## src/rtl/gf_minv.sv

```systemverilog
// Sequential GF(2^8) exponentiation: out15 = s0 * a^d mod (x^8 + p).
// Square-and-multiply, one exponent bit per cycle LSB first, fixed 8-cycle run.

module gf_mul8 (
  input  logic [7:0] x,
  input  logic [7:0] y,
  input  logic [7:0] poly,
  output logic [7:0] z
);
  logic [7:0] pp;

  // Carry-less shift-and-add; each left shift that drops bit 7 folds in poly.
  always_comb begin
    z  = 8'h00;
    pp = x;
    for (int i = 0; i < 8; i++) begin
      if (y[i]) z = z ^ pp;
      pp = {pp[6:0], 1'b0} ^ (pp[7] ? poly : 8'h00);
    end
  end
endmodule

module gf_minv (
  input  logic       clk,
  input  logic       rst,
  input  logic       start,
  input  logic [7:0] a,
  input  logic [7:0] d,
  input  logic [7:0] p,
  input  logic [7:0] s0,
  output logic       busy,
  output logic       done,
  output logic [7:0] out15
);
  typedef enum logic [1:0] {IDLE, RUN, FIN} state_t;

  state_t     state, state_nxt;
  logic [7:0] base, acc, e, poly;
  logic [2:0] cnt;
  logic [7:0] mul_z, sq_z;

  gf_mul8 u_mul (.x(acc),  .y(base), .poly(poly), .z(mul_z));
  gf_mul8 u_sq  (.x(base), .y(base), .poly(poly), .z(sq_z));

  always_ff @(posedge clk) begin
    if (rst) state <= IDLE;
    else     state <= state_nxt;
  end

  always_comb begin
    state_nxt = state;
    case (state)
      IDLE:    if (start) state_nxt = RUN;
      RUN:     if (cnt == 3'd7) state_nxt = FIN;
      FIN:     state_nxt = IDLE;
      default: state_nxt = IDLE;
    endcase
  end

  always_ff @(posedge clk) begin
    if (rst) begin
      base  <= 8'h00;
      acc   <= 8'h00;
      e     <= 8'h00;
      poly  <= 8'h00;
      cnt   <= 3'd0;
      busy  <= 1'b0;
      done  <= 1'b0;
      out15 <= 8'h00;
    end else begin
      done <= 1'b0;
      case (state)
        IDLE: if (start) begin
          base <= a;
          acc  <= s0;
          e    <= d;
          poly <= p;
          cnt  <= 3'd0;
          busy <= 1'b1;
        end
        RUN: begin
          if (e[0]) acc <= mul_z;
          base <= sq_z;
          e    <= e >> 1;
          cnt  <= cnt + 3'd1;
        end
        // acc holds the final product here; publish it and drop busy.
        FIN: begin
          out15 <= acc;
          done  <= 1'b1;
          busy  <= 1'b0;
        end
        default: ;
      endcase
    end
  end
endmodule

```

## config.mk

```make
export PLATFORM = asap7
export DESIGN_NAME = gf_minv
export DESIGN_NICKNAME = d
export VERILOG_FILES = /design/src/rtl/gf_minv.sv
export SDC_FILE = /design/constraint.sdc
export NUM_CORES = 1
export LEC_CHECK = 0
export BUFFER_PORTS_ARGS = -buffer_cell BUFx2_ASAP7_75t_R
export CAP_MARGIN = 20
export CORE_MARGIN = 1.5
export CORE_UTILIZATION = 35
export CORNER = BC
export DETAILED_ROUTE_END_ITERATION = 8
export GPL_ROUTABILITY_DRIVEN = 0
export PLACE_DENSITY = 0.61
export SLEW_MARGIN = 10
export SYNTH_ARGS = -nofsm -noshare
export SYNTH_HDL_FRONTEND = slang
export SYNTH_SLANG_ARGS = --single-unit
```

## constraint.sdc

```tcl
# times in ps, capacitances in fF
create_clock -name clk -period 380 [get_ports clk]
set_clock_uncertainty 20 [all_clocks]
set_input_delay 19 -clock clk [delete_from_list [all_inputs] [get_ports clk]]
set_output_delay 19 -clock clk [all_outputs]
set_load 1 [all_outputs]
```

==> impl_metrics.toml <==
[sta]
fmax_mhz = 2330
period_needed_ps = 430
rsz0062_at_grt = "yes"
slew_violations = 0
tightest_slew_ps = 110
finalHoldViolations = 0
fin_ws_ps = -49.9
slew_headroom = 0.658
setup_viol = 16
post-route-period-util = 1.13

[clocking]
clock-root-buffer = "BUFx4"
h-tree-depth = 2
clk_pin_slew_worst_paths_ps = 24
insertion_delay_ps = 47
clock_sinks = 47
tritoncts = "done"
cts_buffers = 5
clock_path_buffers = 2

[power]
clkPwrFrac = 0.090
powerDensity_nw_per_um2 = 11200
ir_worst_vdd_uv = 2890
p_leak_nw = 109
p_seq_frac = 0.139
power.total_mw = 1.63
intPower_mw = 0.970
power.switching_mw = 0.661
netSwitchingFraction = 0.405
combPwrFrac = 0.771

[logic_synthesis]
syn-num-nets = 1026
ys_seq_elements = 47
yosys.cell_count.top_type = "XNOR2x2"
synth_seq_area_share = 0.118
synthDistinctLibCells = 46
ys.flop_type = "DFFHQNx1"
synth_top_area_share = 0.186
syn_area_um2 = 116
netlist_instances = 991
yosys-top-cells-count = "XNOR2x2, AO21x1, BUFx2, OR3x1, NOR2x1"
ys.warnings.count = 1
syn_area_per_cell_um2 = 0.118
synth_top_cell_by_area = "XNOR2x2"
synth_area_leaders = "XNOR2x2, DFFHQNx1, AO21x1"
async_flop_share = 0

[global_routing]
grt_max_degree = 29
grtUsageTotal = 0.0887
grt_pass1_wl_mm = 5.15
grt_pass1_vias = 9592
overflow = 0

[finish]
design_area_um2 = 145
drive_gt1_frac = 0.563
diodes = 0
utilization = 0.442
area_growth_pct = 24.8
nets = 1289

[drt]
vias_per_cell = 7.63
wl_m2_mm = 1.32
vias = 10600
ant_nets = 0
drt_iter0_drc = 232
wl_per_cell_um = 2.45
drtPass1Iterations = 4
drc = 0
wl_mm = 3.41
route.m4.wl_um = 288
m3_length_mm = 1.74

[run_status]
outcome = "complete, but fails checks"
violations = "setup timing"

[worst_hold_path]
hold-path-cell-count = 5
worstHoldPathType = "input port to flip-flop"

[die]
initial_core_util = 0.354
fp.dieW_um = 21.2
core_region_area_um2 = 329
die_h_um = 21.2
std_cell_rows = 67
dieArea_um2 = 451
io_pins = 45

[setup_path]
crit_arrival_ps = 455
path_max_fanout = 7
reg2regPathDepth = 15
endpoint_kind = "flip-flop"
cp-start-kind = "flip-flop"
crit_type = "flip-flop to flip-flop"
cp.required_ps = 405

[place]
io_buffers = 44
place_area_um2 = 135
place_hpwl_mm = 2.61

[flow_run]
drv_cap = 0
layer usage:
| layer | global-route usage | vias up | part of all wire |
|---|---|---|---|
| M6 | 0 | 0 | 0 |
| M4 | 0.0114 | 43 | 0.085 |
| M5 | 0.0158 | 0 | 0.018 |
| M1 | - | 4040 | - |
| M2 | 0.205 | 5937 | 0.39 |
| M7 | 0 | - | 0 |
| M3 | 0.193 | 579 | 0.51 |
through the flow:
step / setup WS (ps) / std cells / hold slack [ps] / setup TNS [ps]
after global placement: -54.5 / 1275 / 15.2 / -697
final: -49.9 / 1389 / 2.88 / -692
after global routing: -55.8 / 1389 / 1.06 / -801
after floorplan: -49.5 / 991 / 2.39 / -504
after detailed placement: -58.2 / 1275 / 15.5 / -749
after CTS: -47.6 / 1381 / 0.536 / -649
registers in the layout, indices dropped and copies added, names as in the netlist, 2 cells and up:
name,cells
poly,8
e,8
state,2
cnt,3
acc,8
base,8
out15,8
worst max-delay path, cell delays in order, from the launching register on:
cell      delay [ps]
DFFHQNx1          48
INVx2             17
OR4x1             26
OA211x2           33
AO21x2            24
OA211x2           27
OR4x1             27
XNOR2x1           26
BUFx3             22
NOR3x1            15
OR4x2             39
AO21x1            21
XNOR2x1           15
AND2x2            16
OR3x1             20
AO33x2            28
power groups by stage:
| stage | Combinational, mW | Clock [mW] | Sequential (mW) |
|---|---|---|---|
| 2_1_floorplan | 0.934 | 0 | 0.228 |
| 3_3_place_gp | 1.17 | 0 | 0.234 |
| 3_5_place_dp | 1.18 | 0 | 0.234 |
| 4_1_cts | 1.24 | 0.148 | 0.227 |
| 5_1_grt | 1.29 | 0.154 | 0.228 |
| 6_report | 1.26 | 0.147 | 0.227 |
logic make-up (layout without fill, tap and decap cells):
group | Yosys count | after routing | synth area share
AND/OR/NAND/NOR | 347 | 348 | 0.276
AO/OA/AOI/OAI | 308 | 309 | 0.316
XOR/XNOR | 155 | 155 | 0.214
buffers and inverters | 134 | 396 | 0.0762
flip-flops | 47 | 47 | 0.118
cells in the final DEF, fill, tap and decap left out, types with 5 or more instances in the layout:
cell,instances
OA21x2,31
XOR2x2,12
AND4x1,8
AOI21x1,13
BUFx4,5
AO21x1,100
DFFHQNx1,47
NOR2x1,57
AND2x2,43
BUFx2,130
NAND2x1,45
BUFx3,188
OA31x2,8
AO221x1,10
OR4x1,13
XNOR2x1,8
AO31x2,5
NOR3x1,6
OA211x2,51
BUFx6f,24
OR3x1,79
INVx1,40
OAI21x1,24
OAI22x1,9
AND3x1,35
AOI211x1,19
NAND3x1,9
XNOR2x2,135
AOI22x1,5
OR2x2,31
AO32x1,11
path summary, 6_finish.rpt:
path	from	to	slack, ps
max	poly[7]	acc[4]	-50
min reg2reg	out15[4]	out15[4]	16
max reg2reg	poly[7]	acc[4]	-50
min	s0[6]	acc[6]	3
cell type report:
cell class | instances | area, um^2
timing repair buffer | 343 | 29.6
inverter | 45 | 2.07
clock inverter | 1 | 0.117
clock buffer | 7 | 1.02
multi-input combinational | 812 | 95.0
tap | 134 | 3.91
sequential | 47 | 13.7
fill | 1748 | 184
timing repair:
action                     CTS  global route
setup buffers               11             8
hold buffers                85             0
pin swaps                   29            13
hold endpoints to repair    35             0
setup endpoints to repair   16            16
resized for setup           21             6
gates cloned                 2             0
Power figures use the tool's default switching activity.
